**config.mk**
```make
export PLATFORM = ihp-sg13g2
export DESIGN_NAME = bus_dev_fifo
export DESIGN_NICKNAME = d
export VERILOG_FILES = /design/src/rtl/bus_dev_fifo.sv
export SDC_FILE = /design/constraint.sdc
export NUM_CORES = 1
export LEC_CHECK = 0
export ABC_AREA = 1
export BUFFER_PORTS_ARGS = -buffer_cell sg13g2_buf_4
export CAP_MARGIN = 25
export CORE_MARGIN = 20
export CORE_UTILIZATION = 55
export DETAILED_ROUTE_END_ITERATION = 6
export GPL_TIMING_DRIVEN = 0
export PLACE_DENSITY = 0.78
export SLEW_MARGIN = 20
export SYNTH_ARGS = -nofsm -noshare
export SYNTH_HDL_FRONTEND = slang
export SYNTH_SLANG_ARGS = --single-unit
```
**constraint.sdc**
```tcl
create_clock -name clock -period 1.1 [get_ports clock]
set_input_delay 0 -clock clock [delete_from_list [all_inputs] [get_ports clock]]
set_output_delay 0 -clock clock [all_outputs]
set_load 0.01 [all_outputs]
```
**src/rtl/bus_dev_fifo.sv**
```systemverilog
// bus_dev_fifo: per-device source FIFO feeding one driver slot of the
// parallel bus. Words written by the agent side are presented
// first-word-fall-through on D_pop with a pndng/pop handshake toward
// the bus. Occupancy and sticky overflow/underflow flags are exported
// for scoreboarding.
module bus_dev_fifo #(
  parameter int bits  = 32,
  parameter int depth = 16,
  parameter int id    = 0
) (
  input  logic                       clock,
  input  logic                       reset,
  input  logic                       wr_en,
  input  logic [bits-1:0]            wr_data,
  output logic                       full,
  output logic                       pndng,
  input  logic                       pop,
  output logic [bits-1:0]            D_pop,
  output logic [$clog2(depth+1)-1:0] count,
  output logic                       overflow,
  output logic                       underflow
);

  localparam int cw = $clog2(depth + 1);
  localparam int pw = $clog2(depth);

  localparam logic [cw-1:0] depth_c = cw'(depth);
  localparam logic [pw-1:0] last_c  = pw'(depth - 1);

  logic [bits-1:0] mem [depth];
  logic [pw-1:0]   wr_ptr;
  logic [pw-1:0]   rd_ptr;
  logic [cw-1:0]   cnt;
  logic            pop_ok;
  logic            wr_ok;
  logic [cw-1:0]   cnt_next;

  // Handshake qualification: a pop needs a stored word; a write needs a
  // free slot, or the slot being freed by a simultaneous pop.
  always_comb begin
    pop_ok = pop && (cnt != '0);
    wr_ok  = wr_en && ((cnt < depth_c) || pop_ok);
  end

  // Occupancy next-state: both or neither leaves the count unchanged.
  always_comb begin
    // NOTE: default assigned first so every path drives cnt_next; a missing
    // branch in combinational logic would otherwise infer a latch.
    cnt_next = cnt;
    unique case ({wr_ok, pop_ok})
      2'b10:   cnt_next = cnt + 1'b1;
      2'b01:   cnt_next = cnt - 1'b1;
      default: cnt_next = cnt;
    endcase
  end

  // Pointer, count and sticky-flag state; reset wins over any handshake.
  always_ff @(posedge clock) begin
    // NOTE: non-blocking assignments for all registered state so every
    // register samples the pre-edge values regardless of statement order.
    if (reset) begin
      wr_ptr    <= '0;
      rd_ptr    <= '0;
      cnt       <= '0;
      overflow  <= 1'b0;
      underflow <= 1'b0;
    end else begin
      if (wr_ok)
        wr_ptr <= (wr_ptr == last_c) ? '0 : wr_ptr + 1'b1;
      if (pop_ok)
        rd_ptr <= (rd_ptr == last_c) ? '0 : rd_ptr + 1'b1;
      cnt <= cnt_next;
      if (wr_en && !wr_ok)
        overflow <= 1'b1;
      if (pop && (cnt == '0))
        underflow <= 1'b1;
    end
  end

  // Storage array write port; a write coinciding with reset is discarded.
  always_ff @(posedge clock) begin
    // NOTE: the array itself is not reset; its contents are only visible
    // through D_pop, which is masked whenever the FIFO is empty.
    if (!reset && wr_ok)
      mem[wr_ptr] <= wr_data;
  end

  // Status outputs decode registered state only; head word is masked.
  always_comb begin
    count = cnt;
    pndng = (cnt != '0);
    full  = (cnt == depth_c);
    D_pop = pndng ? mem[rd_ptr] : '0;
  end

`ifndef SYNTHESIS
  // Structural invariants of the occupancy encoding.
  always @(posedge clock) begin
    if (!reset) begin
      assert (cnt <= depth_c)
        else $error("bus_dev_fifo %0d: count exceeds depth", id);
      assert (pndng == (cnt != '0))
        else $error("bus_dev_fifo %0d: pndng inconsistent with count", id);
      assert (full == (cnt == depth_c))
        else $error("bus_dev_fifo %0d: full inconsistent with count", id);
    end
  end
`endif

endmodule

```
# --- Word level (Yosys, flattened, before mapping) ---
# Memories as Yosys holds them, arrays and structs flattened. A register that Yosys moved wholly into a read port is not among the register bits.
# Cells that the tools add are included.
totals:
  reg_bits: 15
  ram_bits: 512
  out_inout_bits: 41
  word_cells: 35
  memories: 1
op_classes:
  add_sub_neg: 4
  magnitude_cmp: 1
  eq_ne: 5
  muxes: 8
  n_reduce_logical: 11
memory_table:
  columns: ["memory", "words", "word_bits", "rd", "rd_clocked_by_memory_dff", "wr", "line", "text"]
  rows:
  - ["mem", 16, 32, 1, 1, 1, "30", "logic [bits-1:0] mem [depth];"]
op_table:
  columns: ["op", "count"]
  rows:
  - ["$mux W32", 1]
  - ["$mux W4", 4]
  - ["$pmux W5 S2", 1]
  - ["$add A4 B1 Y4 const B", 2]
  - ["$eq A4 B4 Y1 const B", 2]
  - ["$add A5 B1 Y5 const B", 1]
  - ["$eq A5 B5 Y1 const B", 1]
  - ["$logic_and A1 B1 Y1", 5]
  - ["$logic_not A5 Y1", 1]
  - ["$lt A5 B5 Y1 const B", 1]
  - ["$reduce_bool A5 Y1", 1]
  - ["$sub A5 B1 Y5 const B", 1]
  - ["$eq A2 B1 Y1 const B", 1]
  - ["$eq A2 B2 Y1 const B", 1]
  - ["$logic_not A1 Y1", 2]
  - ["$mux W1", 2]
  - ["$reduce_bool A2 Y1", 1]
  - ["$logic_or A1 B1 Y1", 1]

# --- Depth between registers and ports, before layout ---
# Gate-level depths: netlist (run 1).
depth:
  ltp_word: 7
  depth_mapped: 14
  ltp_nobuf: 12

# --- Worst setup path after synthesis (run 1) ---
# Ideal clock, no wire load.
synth_path:
  path_kind: "register to register"
  from: "reg cnt[0] (netlist: count[0])"
  to: "reg cnt[4] (netlist: count[4])"
  setup_time_ps: 123
  arrival_time_ps: 1113
  t_required_ps: 977
  slack_ps: -136
  stages_incl_launch_ff: 14
  n_path_buf: 3
  period_less_slack_ps: 1236
  path_cell_list: "dfrbpq_1 -> buf_8 -> nor2_2 -> nand3_1 -> buf_4 -> nand3_1 -> buf_8 -> xnor2_1 -> nor2b_2 -> nand2_2 -> nand2_2 -> nand2_2 -> nand2_2 -> a21oi_2"
synth_via:
  elab_chain_len: 6
synth_lines:
  columns: ["element", "line", "text"]
  rows:
  - ["start: declaration", "33", "logic [cw-1:0] cnt;"]
  - ["start signal: assignment", "72", "cnt <= cnt_next;"]
  - ["$reduce_bool A5 Y1 (*)", null, null]
  - ["via pndng", "16", "output logic pndng,"]
  - ["$logic_and A1 B1 Y1 (*)", "41", "pop_ok = pop && (cnt != '0);"]
  - ["$logic_or A1 B1 Y1", "42", "wr_ok = wr_en && ((cnt < depth_c) || pop_ok);"]
  - ["$logic_and A1 B1 Y1", "42", null]
  - ["$eq A2 B1 Y1 / $eq A2 B2 Y1 (equally long branches)", "50", "unique case ({wr_ok, pop_ok})"]
  - ["$pmux W5 S2 / $reduce_bool A2 Y1 (equally long branches)", null, null]
# The timed path passes the listed nets; every way through them passes the cells marked *.
# A chain may end at the register's enable or synchronous reset.

==> results.sh, run 1 <==
export IMPL_slew_limit_headroom_pct=84.36
export IMPL_vdd_drop_max_v=0.03017
export IMPL_tritoncts="done"
export IMPL_initial_core_util_pct=55.80
export IMPL_dr_wl_metal3_um=74930
export IMPL_hold_class="in2reg"
export IMPL_via_per_inst=7.686
export IMPL_yosys_register_bits=531
export IMPL_totalPowerFinal_mw=61.14
export IMPL_fin_crit_ns=2.095
export IMPL_die_width_um=330.9
export IMPL_netlist_area_mm2=0.04655
export IMPL_syn_area_per_cell_um2=16.07
export IMPL_grt_first_pass_wirelength_um=235400
export IMPL_yosys_cell_types_count=29
export IMPL_setup_ws_ns=-0.9955
export IMPL_rsz0062_at_grt="true"
export IMPL_cts_root_buf="buf_16"
export IMPL_antenna_cells=0
export IMPL_gp_congestion=0.5242
export IMPL_cts_sinks=531
export IMPL_grt_pass1_vias=25520
export IMPL_detail_route_iter0_violations=4589
export IMPL_placed_cells=3755
export IMPL_postRouteAntennaNets=0
export IMPL_drv_fanout=1
export IMPL_wl_per_cell_um=51.26
export IMPL_worst_slew_pin_slew_ns=0.3922
export IMPL_cp_cell_sequence="buf_4 > buf_8 > buf_8 > buf_2 > buf_8 > o21ai_1 > nand3_1 > and2_1 > a221oi_1 > buf_4"
export IMPL_p_per_area_mw_per_mm2=901.0
export IMPL_routed_wl_metal4_um=47950
export IMPL_place_ws_ns=-1.750
export IMPL_fin_nets=4009
export IMPL_hpwlAfterDp_um=125700
export IMPL_cts_buffer_depth=3
export IMPL_cp_start_kind="register"
export IMPL_cp_data_required_time_ns=1.10
export IMPL_fin_worst_skew_ns=0.01621
export IMPL_endpoint_kind="output pin"
export IMPL_slowest_delay_ns=0.33
export IMPL_core_area_mm2=0.08343
export IMPL_synth_seq_area_share_pct=55.88
export IMPL_crit_fanout=8
export IMPL_area_delta_synth_final_pct=45.78
export IMPL_regArea_mm2=0.02602
export IMPL_grtUsageTotal_pct=20.24
export IMPL_rows=76
export IMPL_hold_violations=0
export IMPL_cts_reportedPaths_clkPinSlew_ns=0.03
export IMPL_p_leak_nw=1774
export IMPL_crit_top_cell="buf_8"
export IMPL_critPathBufInv=6
export IMPL_fmax_mhz=477.2
export IMPL_grt_ovfl_total=0
export IMPL_cts_buffers=84
export IMPL_dieArea_mm2=0.1095
export IMPL_violations="max-fanout violations, negative setup slack"
export IMPL_critPathArrivalTime_ns=2.10
export IMPL_slew_viol_final=0
export IMPL_critical_path_class="reg2out"
export IMPL_dr_pass1_iters=7
export IMPL_antenna_found_initial=0
export IMPL_ioPinCount=77
export IMPL_maxCapViolations=0
export IMPL_portBuffers=76
export IMPL_via_count=30630
export IMPL_wirelength_um=204300
export IMPL_wirelength_metal2_um=74330
export IMPL_layout_drive_gt1_share_pct=19.97
export IMPL_syn_instance_count=2896
export IMPL_num_tap_cells=0
export IMPL_stdcell_count=3985
export IMPL_setup_violations=555
export IMPL_htreeDepth=4
export IMPL_fin_crit_sh_pct=190.5
export IMPL_crit_family="buffers and inverters"
export IMPL_cp_slowest_cell="a221oi_1"
export IMPL_clk_insertion_delay_late_ns=0.34
export IMPL_drc=0
export IMPL_dieHeight_um=330.9
export IMPL_outcome="finished, violations left"
export IMPL_multi_input_area_mm2=0.01672
export IMPL_fillCellCount=2443
export IMPL_yosys_warnings=1
export IMPL_grt_max_degree=17
-- cells in the mapped netlist --
| library cell | n | area, um2 |
|---|---|---|
| buf_4 | 83 | 1205 |
| nor2_1 | 9 | 65.32 |
| dfrbpq_1 | 531 | 26010 |
| nor4_2 | 2 | 43.55 |
| and3_1 | 1 | 12.70 |
| or2_2 | 1 | 10.89 |
| a21oi_2 | 4 | 58.06 |
| nor2_2 | 6 | 65.32 |
| xnor2_1 | 4 | 58.06 |
| xor2_1 | 2 | 29.03 |
| buf_1 | 85 | 616.9 |
| a221oi_1 | 11 | 159.7 |
| nor3_2 | 1 | 16.33 |
| nor2b_2 | 1 | 12.70 |
| a21oi_1 | 286 | 2595 |
| a21o_1 | 84 | 1067 |
| nand2_1 | 526 | 3817 |
| inv_1 | 245 | 1334 |
| buf_8 | 11 | 259.5 |
| inv_4 | 2 | 21.77 |
| inv_2 | 8 | 58.06 |
| buf_2 | 84 | 762.0 |
| tiehi | 1 | 7.258 |
| o21ai_1 | 778 | 7058 |
| nand2_2 | 13 | 141.5 |
| nor2b_1 | 1 | 9.072 |
| and2_1 | 22 | 199.6 |
| nor3_1 | 4 | 36.29 |
| nand3_1 | 90 | 816.5 |
-- placed cells by master, fill, tap and decap left out, drive strengths merged --
cell type      n
buf          786
o21ai        778
nand2        539
tiehi        531
dfrbpq       531
a21oi        290
inv          255
nand3         90
a21o          84
dlygate4sd3   36
and2          22
nor2          15
a221oi        11
nor3           5
xnor2          4
nor4           2
xor2           2
nor2b          2
and3           1
or2            1
-- final cells by class --
class,instances,area share [%]
Multi-Input combinational cell,1846,24.64
Sequential cell,531,38.35
Inverter,255,2.115
Buffer,258,8.040
Timing Repair Buffer,466,14.62
Tie cell,531,5.679
Clock buffer,98,6.551
-- sequential cells by signal, summed over array words and instances (netlist names), named ones only --
name       count
rd_ptr         4
underflow      1
mem          512
overflow       1
wr_ptr         4
count          5
-- worst paths after layout --
| check | from | to | slack [ns] | cells after the start |
|---|---|---|---|---|
| worst min-delay path | pop | count[4] | 0.11 | 7 |
| worst min register to register | underflow | underflow | 0.29 | 2 |
| worst max-delay path | register | D_pop[0] | -1.0 | 10 |
| worst max register to register | count[4] | mem[2][14] | -0.66 | 13 |
-- metal layers --
metal,global-route usage [%],vias up,share of wire [%]
Metal1,-,11780,-
Metal2,43.08,13890,36
Metal3,30.29,4263,37
Metal4,8.762,698,23
Metal5,0.8883,-,3.5
-- worst reg2reg max path, stage by stage, from the launching register on --
cell and delay [ns]:
dfrbpq_2 0.19, a21oi_2 0.09, inv_4 0.05, buf_8 0.08
nor4_2 0.20, buf_2 0.15, buf_2 0.09, nand2_1 0.08
buf_4 0.15, buf_8 0.13, buf_2 0.12, buf_4 0.12
nand2_1 0.07, o21ai_1 0.10
-- report_power, final --
group,switching (mW),internal (mW)
clock,6.79,12.9
combinational,6.80,4.79
sequential,0.952,28.9
total,14.5,46.6
-- logic make-up after synthesis --
group | after synthesis | synth area share, %
compound gates | 1163 | 23.50
xor+xnor | 6 | 0.1871
simple gates | 677 | 11.27
flops | 531 | 55.88
other cells | 1 | 0.01559
buf+inv | 518 | 9.144
-- stage by stage --
step / hold WS, ns / util (%) / area, um2 / setup TNS, ns
CTS: 0.001159 / 75.66 / 63120 / -199.00
finish: 0.1139 / 81.34 / 67860 / -230.86
global route: 0.06102 / 81.34 / 67860 / -273.57
floorplan: 0.1143 / - / 51230 / -5.584
detailed placement: 0.1948 / 64.93 / 54170 / -377.38
global placement: 0.1940 / 62.73 / 52340 / -97.17
-- repair_timing --
item,in CTS,in global routing
setup buffers,43,63
setup endpoints to repair,554,560
hold buffers,35,1
hold endpoints to repair,182,2
gates resized for setup,550,481
pin swaps,73,94
No activity file was read; power rests on OpenSTA's default activity.
==> run 2, diff against run 1 <==
--- a/config.mk
+++ b/config.mk
@@ -9,10 +9,10 @@
 export BUFFER_PORTS_ARGS = -buffer_cell sg13g2_buf_4
 export CAP_MARGIN = 25
 export CORE_MARGIN = 20
-export CORE_UTILIZATION = 55
+export CORE_UTILIZATION = 56
 export DETAILED_ROUTE_END_ITERATION = 6
 export GPL_TIMING_DRIVEN = 0
-export PLACE_DENSITY = 0.78
+export PLACE_DENSITY = 0.76
 export SLEW_MARGIN = 20
 export SYNTH_ARGS = -nofsm -noshare
 export SYNTH_HDL_FRONTEND = slang
==> constraint.sdc (replaced) <==
create_clock -name clock -period 2.55 [get_ports clock]
set_input_delay 0 -clock clock [delete_from_list [all_inputs] [get_ports clock]]
set_output_delay 0 -clock clock [all_outputs]
set_load 0.01 [all_outputs]
==> run 2 against run 1 <==
  * Largest power group unchanged
  * Combinational power shrank 68%
  * Via count fell by 17%
  * Sequential share of layout area grew 6.3 points
  * The flow finishes with violations (max-fanout violations)
  * Worst setup slack improved by 1.1 ns
  * Cell count shrank 2.7%
  * Count of clock-buffer cells in the layout unchanged
  * Critical path type unchanged
  * First-iteration DRC count shrank 43%
  * Critical endpoint unchanged
  * Cell area is 14% lower
==> results.sh, run 2 (synthesis gave the netlist of run 1 again) <==
export IMPL_reg2regPathDepth=14
export IMPL_fin_nets=3902
export IMPL_via_per_inst=6.551
export IMPL_wirelength_metal2_um=62740
export IMPL_dieHeight_um=328.3
export IMPL_swShare_pct=21.66
export IMPL_dr_wl_metal3_um=59870
export IMPL_grt_first_pass_wirelength_um=199800
export IMPL_grt_max_degree=17
export IMPL_fin_worst_skew_ns=0.006253
export IMPL_stdcell_count=3878
export IMPL_cts_sinks=531
export IMPL_final_cell_mix="778 x o21ai_1, 531 x dfrbpq_1, 531 x tiehi"
export IMPL_maxCapViolations=0
export IMPL_critPathArrivalTime_ns=2.46
export IMPL_die_width_um=328.3
export IMPL_vdd_drop_max_v=0.01016
export IMPL_comb_power_share_pct=15.1
export IMPL_final_common_cell="o21ai_1"
export IMPL_worst_slew_pin_slew_ns=0.4559
export IMPL_hold_violations=0
export IMPL_clk_insertion_delay_late_ns=0.33
export IMPL_portBuffers=76
export IMPL_largest_reg_flops=512
export IMPL_power_switching_mw=5.364
export IMPL_grtUsageTotal_pct=16.89
export IMPL_hold_class="in2reg"
export IMPL_finalSetupTns_ns=0
export IMPL_regArea_mm2=0.02601
export IMPL_dieArea_mm2=0.1078
export IMPL_fin_crit_sh_pct=96.49
export IMPL_r2r_setup_slack_ns=0.50
export IMPL_ioPinCount=77
export IMPL_rsz0062_at_grt="false"
export IMPL_routed_top_layer="Metal5"
export IMPL_slew_viol_final=0
export IMPL_r2r_end="mem[7][10]"
export IMPL_via_count=25410
export IMPL_setup_violations=0
export IMPL_cp_start_kind="register"
export IMPL_initial_core_util_pct=57.01
export IMPL_cp_data_required_time_ns=2.55
export IMPL_htreeDepth=4
export IMPL_min_to="mem[13][5]"
export IMPL_p_seq_share_pct=51.5
export IMPL_critical_path_class="reg2out"
export IMPL_cts_buffers=84
export IMPL_totalPowerFinal_mw=24.76
export IMPL_layout_drive_gt1_share_pct=10.57
export IMPL_p_per_area_mw_per_mm2=425.1
export IMPL_detail_route_iter0_violations=2612
export IMPL_postRouteAntennaNets=0
export IMPL_tritoncts="done"
export IMPL_fin_crit_ns=2.460
export IMPL_crit_fanout=8
export IMPL_cts_buffer_depth=3
export IMPL_whs_path_depth=3
export IMPL_dr_pass1_iters=5
export IMPL_wirelength_um=142500
export IMPL_slew_limit_headroom_pct=81.82
export IMPL_cts_root_buf="buf_16"
export IMPL_placed_cells=3755
export IMPL_multi_input_area_mm2=0.01627
export IMPL_grt_pass1_vias=23460
export IMPL_rr_startpoint="count[4]"
export IMPL_grt_ovfl_total=0
export IMPL_drc=0
export IMPL_p_int_mw=19.39
export IMPL_hpwlAfterDp_um=113800
export IMPL_antenna_found_initial=0
export IMPL_gp_congestion=0.4818
export IMPL_fillCellCount=3717
export IMPL_wl_per_cell_um=36.75
export IMPL_largest_register="mem"
export IMPL_p_leak_nw=1852
export IMPL_fmax_mhz=406.4
export IMPL_drv_fanout=1
export IMPL_endpoint_kind="output pin"
export IMPL_antenna_cells=0
export IMPL_holdWs_ns=0.05521
export IMPL_violations="max-fanout violations"
export IMPL_min_from="wr_data[5]"
export IMPL_rows=75
export IMPL_routed_wl_metal4_um=18070
export IMPL_p_clk_share_pct=33.4
export IMPL_num_tap_cells=0
export IMPL_cts_reportedPaths_clkPinSlew_ns=0.02
export IMPL_area_delta_synth_final_pct=25.12
export IMPL_core_area_mm2=0.08165
export IMPL_outcome="finished, violations left"
-- run 2: cell count changes in the layout (fill, tap and decap cells not counted), moves of 6 or more --
cell	change
buf_1	+173
dlygate4sd3_1	-11
dfrbpq_1	+6
a21oi_1	+29
a21oi_2	-29
buf_8	-176
buf_2	+38
buf_4	+15
nand2_2	-81
buf_16	-146
dfrbpq_2	-6
nand2_1	+81
-- run 2: final cells by class --
cell class,instances,share of cell area [%]
buffer,263,4.882
clock buffer,98,7.633
inverter,255,2.430
multi-input combinational,1846,27.94
sequential,531,44.67
tie,531,6.617
timing repair buffer,354,5.835
-- run 2: power groups by stage --
stage	logic [mW]	clock network (mW)	registers [mW]
finish	3.73	8.27	12.8
global route	4.00	8.51	12.8
CTS	3.62	8.21	12.8
detailed placement	3.55	0	12.8
global placement	3.25	0	12.8
floorplan	1.95	0	12.7
-- run 2: through the flow --
step	cell area [um2]	util, %	worst slack (ns)
3_3_place_gp	51500	63.07	0.8322
4_1_cts	58210	71.30	0.06280
3_5_place_dp	53330	65.32	0.1206
5_1_grt	58240	71.33	0.003352
6_report	58240	71.33	0.08959
2_1_floorplan	50400	-	1.314
-- run 2: worst max-delay path, stage by stage (launching register included) --
cell	delay, ns
dfrbpq_1	0.17
buf_1	0.14
buf_4	0.14
buf_2	0.14
buf_4	0.14
buf_2	0.15
buf_8	0.11
buf_2	0.13
buf_2	0.21
nand3_1	0.13
and2_1	0.12
a221oi_1	0.34
buf_4	0.21
-- run 2: worst max path at each step --
| stage | startpoint | slack (ns) | endpoint | depth (start not counted) |
|---|---|---|---|---|
| detailed placement | register | 0.12 | D_pop[13] | 12 |
| CTS | register | 0.06 | D_pop[13] | 12 |
| floorplan | count[0] | 1.31 | count[4] | 13 |
| global route | register | 0.003 | D_pop[0] | 12 |
| global placement | register | 0.83 | D_pop[13] | 9 |
| finish | register | 0.09 | D_pop[0] | 12 |
-- run 2: repair_timing --
item	in CTS	in global routing
endpoints found under the hold margin	85	0
gates resized for setup	12	11
pin swaps	3	2
hold buffers	25	0
setup buffers	0	0
setup endpoints to repair	21	7
-- run 2: metal layers --
metal	vias to the layer above	GRT usage [%]
Metal5	-	0.5461
Metal2	11860	40.27
Metal4	122	2.986
Metal1	11520	-
Metal3	1903	25.51
